$ cat src/rtl/bsk_com_filter.sv
// Command-line input conditioning: 2-FF synchroniser, prescaled per-channel debounce,
// change pulse and sticky change mask. Optional glitch counter under BSK_COM_GLITCH_CNT_EN.
module bsk_com_filter #(
  parameter int unsigned       WIDTH      = 16,
  parameter int unsigned       PRESCALE   = 50,
  parameter int unsigned       FILTER_LEN = 8,
  parameter logic [WIDTH-1:0]  RESET_VAL  = '0
) (
  input  logic             clk,
  input  logic             iRes,
  input  logic [WIDTH-1:0] iComRaw,
  input  logic             iClr,
  output logic [WIDTH-1:0] oCom,
  output logic             oChange,
  output logic [WIDTH-1:0] oChangeMask,
  output logic             oTick
`ifdef BSK_COM_GLITCH_CNT_EN
  ,
  output logic [7:0]       oGlitchCnt
`endif
);

  localparam int unsigned PW = (PRESCALE > 1) ? $clog2(PRESCALE) : 1;
  localparam int unsigned CW = $clog2(FILTER_LEN + 1);

  typedef enum logic {
    STABLE  = 1'b0,
    PENDING = 1'b1
  } chState_t;

  logic [WIDTH-1:0] sync1, sync2;
  logic [PW-1:0]    pcnt;
  logic [CW-1:0]    cnt     [WIDTH];
  logic [CW-1:0]    cntNext [WIDTH];
  chState_t         chState [WIDTH];
  logic [WIDTH-1:0] comNext;
  logic [WIDTH-1:0] toggle;
`ifdef BSK_COM_GLITCH_CNT_EN
  logic [WIDTH-1:0] glitch;
  logic [7:0]       glitchCntNext;
  int unsigned      glitchNum;
  int unsigned      glitchSum;
`endif

  always_ff @(posedge clk or posedge iRes) begin
    if (iRes) begin
      pcnt <= '0;
    end else if (pcnt == PW'(PRESCALE - 1)) begin
      pcnt <= '0;
    end else begin
      pcnt <= pcnt + 1'b1;
    end
  end

  assign oTick = (pcnt == PW'(PRESCALE - 1));

  // Channel state is implied by its counter; STABLE already holds cnt=0.
  always_comb begin
    cntNext = cnt;
    comNext = oCom;
    toggle  = '0;
`ifdef BSK_COM_GLITCH_CNT_EN
    glitch  = '0;
`endif
    for (int unsigned i = 0; i < WIDTH; i++) begin
      chState[i] = (cnt[i] != '0) ? PENDING : STABLE;
      if (oTick) begin
        if (sync2[i] != oCom[i]) begin
          if (cnt[i] == CW'(FILTER_LEN - 1)) begin
            cntNext[i] = '0;
            comNext[i] = sync2[i];
            toggle[i]  = 1'b1;
          end else begin
            cntNext[i] = cnt[i] + 1'b1;
          end
        end else if (chState[i] == PENDING) begin
          cntNext[i] = '0;
`ifdef BSK_COM_GLITCH_CNT_EN
          glitch[i]  = 1'b1;
`endif
        end
      end
    end
  end

  always_ff @(posedge clk or posedge iRes) begin
    if (iRes) begin
      sync1       <= RESET_VAL;
      sync2       <= RESET_VAL;
      oCom        <= RESET_VAL;
      cnt         <= '{default: '0};
      oChange     <= 1'b0;
      oChangeMask <= '0;
    end else begin
      sync1       <= iComRaw;
      sync2       <= sync1;
      oCom        <= comNext;
      cnt         <= cntNext;
      oChange     <= |toggle;
      oChangeMask <= (iClr ? '0 : oChangeMask) | toggle;
    end
  end

`ifdef BSK_COM_GLITCH_CNT_EN
  // Saturating add of this tick's rejections; a clear overrides any increment.
  always_comb begin
    glitchNum = 0;
    for (int unsigned i = 0; i < WIDTH; i++) begin
      glitchNum += {31'd0, glitch[i]};
    end
    glitchSum = {24'd0, oGlitchCnt} + glitchNum;
    if (iClr) begin
      glitchCntNext = '0;
    end else if (glitchSum > 32'd255) begin
      glitchCntNext = '1;
    end else begin
      glitchCntNext = glitchSum[7:0];
    end
  end

  always_ff @(posedge clk or posedge iRes) begin
    if (iRes) begin
      oGlitchCnt <= '0;
    end else begin
      oGlitchCnt <= glitchCntNext;
    end
  end
`endif

endmodule

$ cat config.mk
export PLATFORM = asap7
export DESIGN_NAME = bsk_com_filter
export DESIGN_NICKNAME = d
export VERILOG_FILES = /design/src/rtl/bsk_com_filter.sv
export SDC_FILE = /design/constraint.sdc
export NUM_CORES = 1
export LEC_CHECK = 0
export BUFFER_PORTS_ARGS = -buffer_cell BUFx2_ASAP7_75t_R
export CAP_MARGIN = 20
export CORE_ASPECT_RATIO = 1.75
export CORE_MARGIN = 1
export CORE_UTILIZATION = 40
export CORNER = BC
export CTS_BUF_LIST = BUFx8_ASAP7_75t_R BUFx16f_ASAP7_75t_R
export DETAILED_ROUTE_END_ITERATION = 12
export GPL_TIMING_DRIVEN = 0
export SYNTH_ARGS = -nofsm -noshare
export SYNTH_HDL_FRONTEND = slang
export SYNTH_SLANG_ARGS = --single-unit
$ cat constraint.sdc
# times in ps, capacitances in fF
create_clock -name clk -period 335 [get_ports clk]
set_clock_uncertainty 10 [all_clocks]
set_input_delay 83.75 -clock clk [delete_from_list [all_inputs] [get_ports clk]]
set_output_delay 83.75 -clock clk [all_outputs]
set_load 2 [all_outputs]
==> results of run 1 <==
-- timing repair --
action	in CTS	in global routing
pin swaps	0	0
setup endpoints to repair	1	1
hold endpoints to repair	0	0
setup buffers	1	5
resized for setup	5	0
-- synth_stat cells --
cell type    instances  area share
AOI21x1             22       0.029
OR4x1               11       0.013
BUFx2               20       0.016
AND4x1              13       0.015
AND3x2               1      0.0011
INVx1               86       0.042
NOR2x2               1      0.0016
AND2x2               4      0.0039
DFFASRHQNx1        135        0.57
OAI21x1             22       0.029
OR3x1               21       0.021
OR5x1                1      0.0013
TIEHIx1              1     0.00049
OA21x2              39       0.045
AO33x2               1      0.0016
INVx2                1     0.00065
NOR2x1              25       0.024
AO22x1               9       0.013
XOR2x2              18       0.032
NAND3x2              1      0.0033
BUFx3                3      0.0029
AND5x1              10       0.013
NAND2x1             46       0.045
AO32x1               4      0.0052
AND3x1              18       0.018
AO21x1              53       0.052
-- worst reg2reg max path: stages (launching register included) --
cell         delay (ps)
DFFASRHQNx1          50
AND3x2               26
NAND3x2              24
INVx2                16
BUFx3                24
AND5x1               29
OR5x1                38
OR4x1                27
-- routing by layer --
metal	up-vias	track usage	wire (um)
M1	2176	-	-
M2	3359	0.153	610
M3	280	0.168	961
M4	53	0.0254	115
M5	0	0.0232	45
M6	0	0	0
M7	-	0	0
-- registers in the layout, indices dropped and copies added, names as in the netlist --
register,count
oCom,16
sync2,16
cnt,64
oChangeMask,16
oChange,1
pcnt,6
sync1,16
-- through the flow --
stage / setup slack [ps] / std cells
CTS: 1.46 / 929
detailed placement: 1.26 / 898
global placement: 1.76 / 896
global route: 1.91 / 934
finish: 12.7 / 934
floorplan: 57.7 / 700
-- layout by cell type (no fill, tap or decap) --
cell type,netlist,layout
AND3x2,1,1
XOR2x2,18,18
NOR2x1,25,25
OR3x1,21,21
INVx3,0,5
AO22x1,9,9
BUFx8,0,6
AND3x1,18,18
BUFx2,20,70
TIEHIx1,1,135
BUFx6f,0,1
DFFASRHQNx1,135,135
INVx5,0,1
OR5x1,1,1
AND4x1,13,13
AO21x1,53,53
INVx1,86,88
AND5x1,10,10
BUFx16f,0,18
INVx2,1,3
NAND3x2,1,1
AO33x2,1,1
OAI21x1,22,22
NOR2x2,1,1
NAND2x1,46,46
AND2x2,4,4
AO32x1,4,4
AOI21x1,22,22
OR4x1,11,11
BUFx3,3,8
OA21x2,39,39
-- logic make-up (layout without fill, tap and decap cells) --
family | count (synthesis) | in the layout | share of synthesized area
AOI/OAI and AO/OA | 150 | 150 | 0.174
buffers and inverters | 110 | 200 | 0.0619
xor gates and xnor gates | 18 | 18 | 0.0323
and+or+nand+nor | 152 | 152 | 0.159
DFF | 135 | 135 | 0.572
other | 1 | 135 | 0.000489
-- cell type report --
type / count / area (um2)
fillers: 1092 / 107
flip-flops and latches: 135 / 51.2
multi-input cells: 320 / 32.7
clock buffers: 22 / 6.18
tie cells: 135 / 5.90
repair buffers: 60 / 4.96
well taps: 144 / 4.20
inverters: 87 / 3.85
plain buffers: 21 / 1.63
clock inverters: 10 / 0.642
-- report_power, final --
part	leakage (nW)	switching (mW)	internal, mW
sequential	14.2	0.00421	0.380
clock	6.52	0.279	0.534
combinational	32.7	0.0450	0.0220
-- worst max-delay path by stage --
| stage | cells after the start | startpoint | slack [ps] | endpoint |
|---|---|---|---|---|
| final | 5 | pcnt[2] | 13 | oTick |
| after global routing | 5 | pcnt[2] | 2 | oTick |
| after CTS | 5 | pcnt[1] | 1 | oTick |
| after detailed placement | 7 | pcnt[0] | 1 | oTick |
| after global placement | 7 | pcnt[0] | 2 | oTick |
| after floorplan | 6 | pcnt[0] | 58 | oTick |
==> results_dict.tcl, run 1 <==
set metrics [dict create \
    status "finished clean" \
    reg2reg_slack_ps 85 \
    crit_buf_inv 3 \
    leakage_nw 53.4 \
    slew_headroom 0.674 \
    grt_pass1_wl_mm 2.83 \
    place_congestion 0.543 \
    critPathTopFamily "buffers and inverters" \
    r2r-end "oChange" \
    yosysSeqAreaShare 0.572 \
    initial_core_util 0.410 \
    crit_arrival_ps 229 \
    clock_latency_ps 62 \
    die_h_um 21.8 \
    cp-end-kind "output port" \
    place_hpwl_mm 1.24 \
    synth.yosys.warnings 1 \
    clockRootBuffer "BUFx8" \
    clock_sinks 135 \
    drive_gt1_frac 0.224 \
    finalPower_mw 1.26 \
    finish.net_count 796 \
    critPathMaxFanout 28 \
    routed_wl_mm 1.73 \
    crit_chain "AND3x2 > NAND3x2 > INVx2 > BUFx6f > BUFx2" \
    critPathLaunchType "register" \
    grt_pass1_vias 5729 \
    hold_path_depth 1 \
    fin_crit_ps 322 \
    grt.total_usage 0.0761 \
    timing.hold.ws_ps 10.5 \
    rsz0062_at_grt "no" \
    ys_types 26 \
    max_stage_delay_ps 50 \
    syn2layout_area_growth_pct 24.4 \
    cts_max_level 4 \
    cp.required_ps 241 \
    pwr_density_cell_nw_per_um2 11400 \
    min_path_type "in -> reg" \
    cts_buffer_depth 2 \
    die_x_um 13.3 \
    die_area_um2 290 \
    hold_violations 0 \
    drv_slew 0 \
    min_period_over_period 0.962 \
    cts_buffers 17 \
    clkTransAtPathRegs_ps 10 \
    num_antenna_cells 0 \
    drc 0 \
    drtPass1Iterations 4 \
    gr-total-overflow 0 \
    worst_pin_slew_ps 104 \
    core-area_um2 218 \
    rr_worst_depth 7 \
    num_vias 5868 \
    final_cell_area_um2 111 \
    setup_viol 0 \
    cts_tree "done" \
    path_class "reg -> out" \
    postSynthAreaPerCell_um2 0.158 \
    syn_inst 566 \
    ir_drop_uv 6130 \
    cts_hold_buf 0 \
    io_buffer_count 52 \
    antenna_left 0 \
    fp-row-count 72 \
    final_util 0.509 \
    io_pins 53 \
    via_per_inst 6.28 \
    fin_setup_tns_ps 0 \
    cpMaxStageDelayCell "DFFASRHQNx1" \
    dpl-instance-area_um2 104 \
    cap_violations 0 \
    synth-seq-cells 135 \
    fmax_mhz 3100 \
    min_to "sync1[0]" \
    drtIter0Drc 138 \
    r2r-start "pcnt[2]" \
    synth_area_um2 89.4 \
    min_from "iComRaw[0]" \
    grt_max_degree 54 \
    wl_per_cell_um 1.86 \
]
(Power assumes the default switching activity.)
==> run 2, diff against run 1 <==
--- a/config.mk
+++ b/config.mk
@@ -14,6 +14,7 @@
 export CTS_BUF_LIST = BUFx8_ASAP7_75t_R BUFx16f_ASAP7_75t_R
 export DETAILED_ROUTE_END_ITERATION = 12
 export GPL_TIMING_DRIVEN = 0
+export REMOVE_ABC_BUFFERS = 1
 export SYNTH_ARGS = -nofsm -noshare
 export SYNTH_HDL_FRONTEND = slang
 export SYNTH_SLANG_ARGS = --single-unit
==> results_dict.tcl, run 2 (same netlist as run 1, synthesis figures left out) <==
set metrics [dict create \
    clock_sinks 135 \
    syn2layout_area_growth_pct 22.5 \
    crit_arrival_ps 226 \
    io_buffer_count 52 \
    fmax_mhz 3130 \
    status "finished clean" \
    drc 0 \
    gr-total-overflow 0 \
    drtPass1Iterations 3 \
    die_area_um2 290 \
    num_antenna_cells 0 \
    cts_buffers 17 \
    finalPower_mw 1.25 \
    num_vias 5717 \
    top_register "cnt" \
    cp.required_ps 241 \
    critPathMaxFanout 34 \
    wl_per_cell_um 1.83 \
    final_cell_area_um2 110 \
    pwr_density_cell_nw_per_um2 11400 \
    crit_buf_inv 2 \
    grt.total_usage 0.0722 \
    cap_violations 0 \
    path_class "reg -> out" \
    drv_slew 0 \
    critPathLaunchType "register" \
    fin_setup_tns_ps 0 \
    drtIter0Drc 87 \
    grt_pass1_vias 5573 \
    finish.net_count 774 \
    place_congestion 0.522 \
    antenna_left 0 \
    fin_crit_ps 320 \
    final_util 0.502 \
    cts_max_level 4 \
    hold_violations 0 \
    core-area_um2 218 \
    routed_wl_mm 1.66 \
    clock_latency_ps 59 \
    cts_tree "done" \
    worst_pin_slew_ps 179 \
    cp-end-kind "output port" \
    min_path_type "in -> reg" \
    clkTransAtPathRegs_ps 10 \
    cts_buffer_depth 2 \
    dp_cells 875 \
    grt_pass1_wl_mm 2.70 \
    grt_max_degree 68 \
    setup_viol 0 \
    fp-row-count 72 \
    io_pins 53 \
    fin_cells 908 \
    ir_drop_uv 8890 \
    clockRootBuffer "BUFx8" \
    rsz0062_at_grt "no" \
    via_per_inst 6.30 \
    initial_core_util 0.410 \
    slew_headroom 0.440 \
    die_h_um 21.8 \
    largest_reg_flops 64 \
    mostFrequentLayoutCells "135 x DFFASRHQNx1, 135 x TIEHIx1, 87 x INVx1" \
    place_hpwl_mm 1.05 \
    dpl-instance-area_um2 102 \
    cpMaxStageDelayCell "DFFASRHQNx1" \
    leakage_nw 51.2 \
    max_stage_delay_ps 53 \
    drive_gt1_frac 0.196 \
    min_period_over_period 0.954 \
    die_x_um 13.3 \
    crit_chain "AND3x2 > NAND3x2 > INVx8 > BUFx2" \
    critPathTopFamily "simple AND/OR/NAND/NOR gates" \
]
## run 2: repair_timing
item / 4_1_cts / 5_1_grt
gates resized for setup: 6 / 0
pin swaps: 1 / 0
hold buffers: 0 / 0
endpoints found under the setup margin: 85 / 1
setup buffers: 2 / 0
gates cloned: 2 / 1
## run 2: metal layers
layer  global-route usage  wire (um)  vias up
M7                      0          0        -
M6                      0          0        0
M5                 0.0211         36        0
M4                 0.0252        108       44
M3                  0.161        927      215
M2                  0.144        588     3326
M1                      -          -     2132
## run 2: path summary, 6_finish.rpt
path	end	slack, ps	cells after the start	startpoint
worst max-delay path	oTick	15	4	pcnt[1]
worst min-delay path	sync1[10]	13	1	iComRaw[10]
worst max register to register	oChange	70	6	pcnt[5]
worst min register to register	sync2[3]	18	1	sync1[3]
max in group asynchronous	pcnt[4]	207	3	iRes
min in group asynchronous	oChangeMask[8]	27	2	iRes
## run 2: cell type report
cell class                 count  area (um2)
clock buffer                  23        6.36
clock inverter                 5       0.292
fill                        1081         109
inverter                      87        3.94
multi-input combinational    322        33.0
sequential                   135        51.2
tap                          144        4.20
tie                          135        5.90
timing repair buffer          56        4.61
timing repair inverter         1      0.0875
## run 2: where the power goes
part	total [mW]	leakage [nW]	internal [mW]	switching (mW)
Combinational	0.0664	30.5	0.0218	0.0446
Sequential	0.385	14.2	0.381	0.00426
Clock	0.802	6.45	0.539	0.263
## run 2: metrics by stage
step / hold WS, ps / setup WS [ps]
3_5_place_dp: 21.3 / -105
6_report: 12.9 / 15.3
3_3_place_gp: 20.9 / -97.3
2_1_floorplan: 20.8 / -33.2
5_1_grt: 10.3 / 4.41
4_1_cts: 10.5 / 4.70
## run 2: worst register-to-register path, stage by stage, from the launching register on
cell and delay, ps:
DFFASRHQNx1 50, INVx1 34, NAND3x2 34, INVx8 22, AND5x1 49, OR5x1 36, OR4x1 24
==> run 3, diff against run 2 <==
--- a/config.mk
+++ b/config.mk
@@ -9,11 +9,12 @@
 export CAP_MARGIN = 20
 export CORE_ASPECT_RATIO = 1.75
 export CORE_MARGIN = 1
-export CORE_UTILIZATION = 40
+export CORE_UTILIZATION = 45
 export CORNER = BC
 export CTS_BUF_LIST = BUFx8_ASAP7_75t_R BUFx16f_ASAP7_75t_R
 export DETAILED_ROUTE_END_ITERATION = 12
 export GPL_TIMING_DRIVEN = 0
+export PLACE_DENSITY = 0.67
 export REMOVE_ABC_BUFFERS = 1
 export SYNTH_ARGS = -nofsm -noshare
 export SYNTH_HDL_FRONTEND = slang
==> results_dict.tcl, run 3 (same netlist as run 1, synthesis figures left out) <==
set metrics [dict create \
    status "finished clean" \
    clockRootBuffer "BUFx8" \
    clock_sinks 135 \
    grt_max_degree 51 \
    place_hpwl_mm 1.04 \
    num_vias 5856 \
    via_per_inst 6.46 \
    sw_frac_of_total 0.274 \
    critPathMaxFanout 34 \
    rsz0062_at_grt "no" \
    crit_arrival_ps 234 \
    drive_gt1_frac 0.206 \
    fp-row-count 68 \
    r2r-start "pcnt[1]" \
    min_period_over_period 0.979 \
    gr-total-overflow 0 \
    io_pins 53 \
    initial_core_util 0.460 \
    power_frac_seq 0.309 \
    leakage_nw 51.5 \
    num_antenna_cells 0 \
    final_cell_area_um2 110 \
    min_from "iComRaw[6]" \
    min_to "sync1[6]" \
    r2r-end "oChange" \
    clock_latency_ps 61 \
    routed-wl-m4_um 122 \
    fin_crit_ps 328 \
    slew_headroom 0.441 \
    cts_buffer_depth 2 \
    wl_per_cell_um 1.82 \
    p_clk_frac 0.637 \
    place_congestion 0.522 \
    worst_pin_slew_ps 179 \
    seqCellArea_um2 51.2 \
    drc 0 \
    cp.required_ps 241 \
    path_class "reg -> out" \
    drv_slew 0 \
    largest_reg_flops 64 \
    netSwitchingPower_mw 0.340 \
    wl_m2_um 557 \
    rr_worst_depth 6 \
    core-area_um2 194 \
    fmax_mhz 3050 \
    hold_path_depth 1 \
    multi_input_area_um2 33.1 \
    grt.total_usage 0.0790 \
    cts_buffers 17 \
    min_path_type "in -> reg" \
    mostFrequentLayoutCells "135 x DFFASRHQNx1, 135 x TIEHIx1, 84 x INVx1" \
    top_register "cnt" \
    routed_wl_mm 1.65 \
    die_area_um2 261 \
    grt_pass1_vias 5791 \
    cap_violations 0 \
    hold_violations 0 \
    cts_tree "done" \
    reg2reg_slack_ps 69 \
    grt_pass1_wl_mm 2.71 \
    nFillCells 994 \
    dpl-instance-area_um2 102 \
    finish.net_count 776 \
    critPathLaunchType "register" \
    io_buffer_count 52 \
    clkTransAtPathRegs_ps 10 \
    syn2layout_area_growth_pct 22.5 \
    fin_setup_tns_ps 0 \
    cts_max_level 4 \
    cts_hold_buf 0 \
    p_comb_frac 0.053 \
    ir_drop_uv 6230 \
    internal_power_mw 0.903 \
    m3RoutedLength_um 928 \
    setup_viol 0 \
    die_h_um 20.6 \
    cp-end-kind "output port" \
    drtIter0Drc 102 \
    pwr_density_cell_nw_per_um2 11300 \
    die_x_um 12.7 \
    drtPass1Iterations 4 \
    antenna_left 0 \
]
[run 3: cell types whose count changed in the layout (fill, tap and decap cells not counted), sizes merged]
cell / previous run / this run
BUF: 79 / 77
INV: 93 / 101
[run 3: worst max path at each step]
| stage | startpoint | end | slack (ps) | cells after the start |
|---|---|---|---|---|
| floorplan | pcnt[0] | oChange | -33 | 6 |
| global placement | pcnt[0] | oTick | -101 | 4 |
| detailed placement | pcnt[0] | oTick | -106 | 4 |
| CTS | pcnt[1] | oTick | 11 | 4 |
| global route | pcnt[1] | oTick | 2 | 4 |
| finish | pcnt[1] | oTick | 7 | 4 |
[run 3: repair_timing]
action,CTS,global route
gates cloned,3,0
setup buffers,2,2
gates resized for setup,6,2
endpoints found under the setup margin,85,1
pin swaps,1,0
[run 3: worst max-delay path, cell delays in order, from the launching register on]
cell         delay (ps)
DFFASRHQNx1          55
AND3x4               32
NAND3x2              25
INVx8                20
BUFx2                26
[run 3: routing by layer]
layer | GRT usage | part of all wire
M2 | 0.154 | 0.34
M3 | 0.180 | 0.56
M4 | 0.0235 | 0.074
M5 | 0.0248 | 0.024
M6 | 0 | 0
M7 | 0 | 0
[run 3: cell type report]
cell class,instances,share of cell area
Sequential cell,135,0.467
Multi-Input combinational cell,322,0.302
Tie cell,135,0.0539
Clock buffer,19,0.0516
Timing Repair Buffer,58,0.0436
Tap cell,136,0.0362
Inverter,87,0.0361
Clock inverter,13,0.00878
Timing Repair inverter,1,0.000798
[run 3: per-stage QoR]
step / hold slack (ps) / worst slack [ps] / total power, mW / instances / utilization
floorplan: 20.8 / -33.2 / 0.445 / 677 / -
detailed placement: 21.1 / -106 / 0.457 / 867 / 0.525
finish: 12.0 / 6.98 / 1.24 / 906 / 0.564
CTS: 6.84 / 10.8 / 1.25 / 904 / 0.562
global placement: 20.9 / -101 / 0.455 / 865 / 0.521
global route: 9.41 / 1.70 / 1.27 / 906 / 0.564
[run 3: power by group through the flow]
stage	Sequential (mW)	Combinational [mW]	Clock [mW]
6_report	0.384	0.0664	0.792
5_1_grt	0.385	0.0706	0.820
4_1_cts	0.385	0.0658	0.801
3_5_place_dp	0.392	0.0657	0
3_3_place_gp	0.393	0.0612	0
2_1_floorplan	0.393	0.0523	0
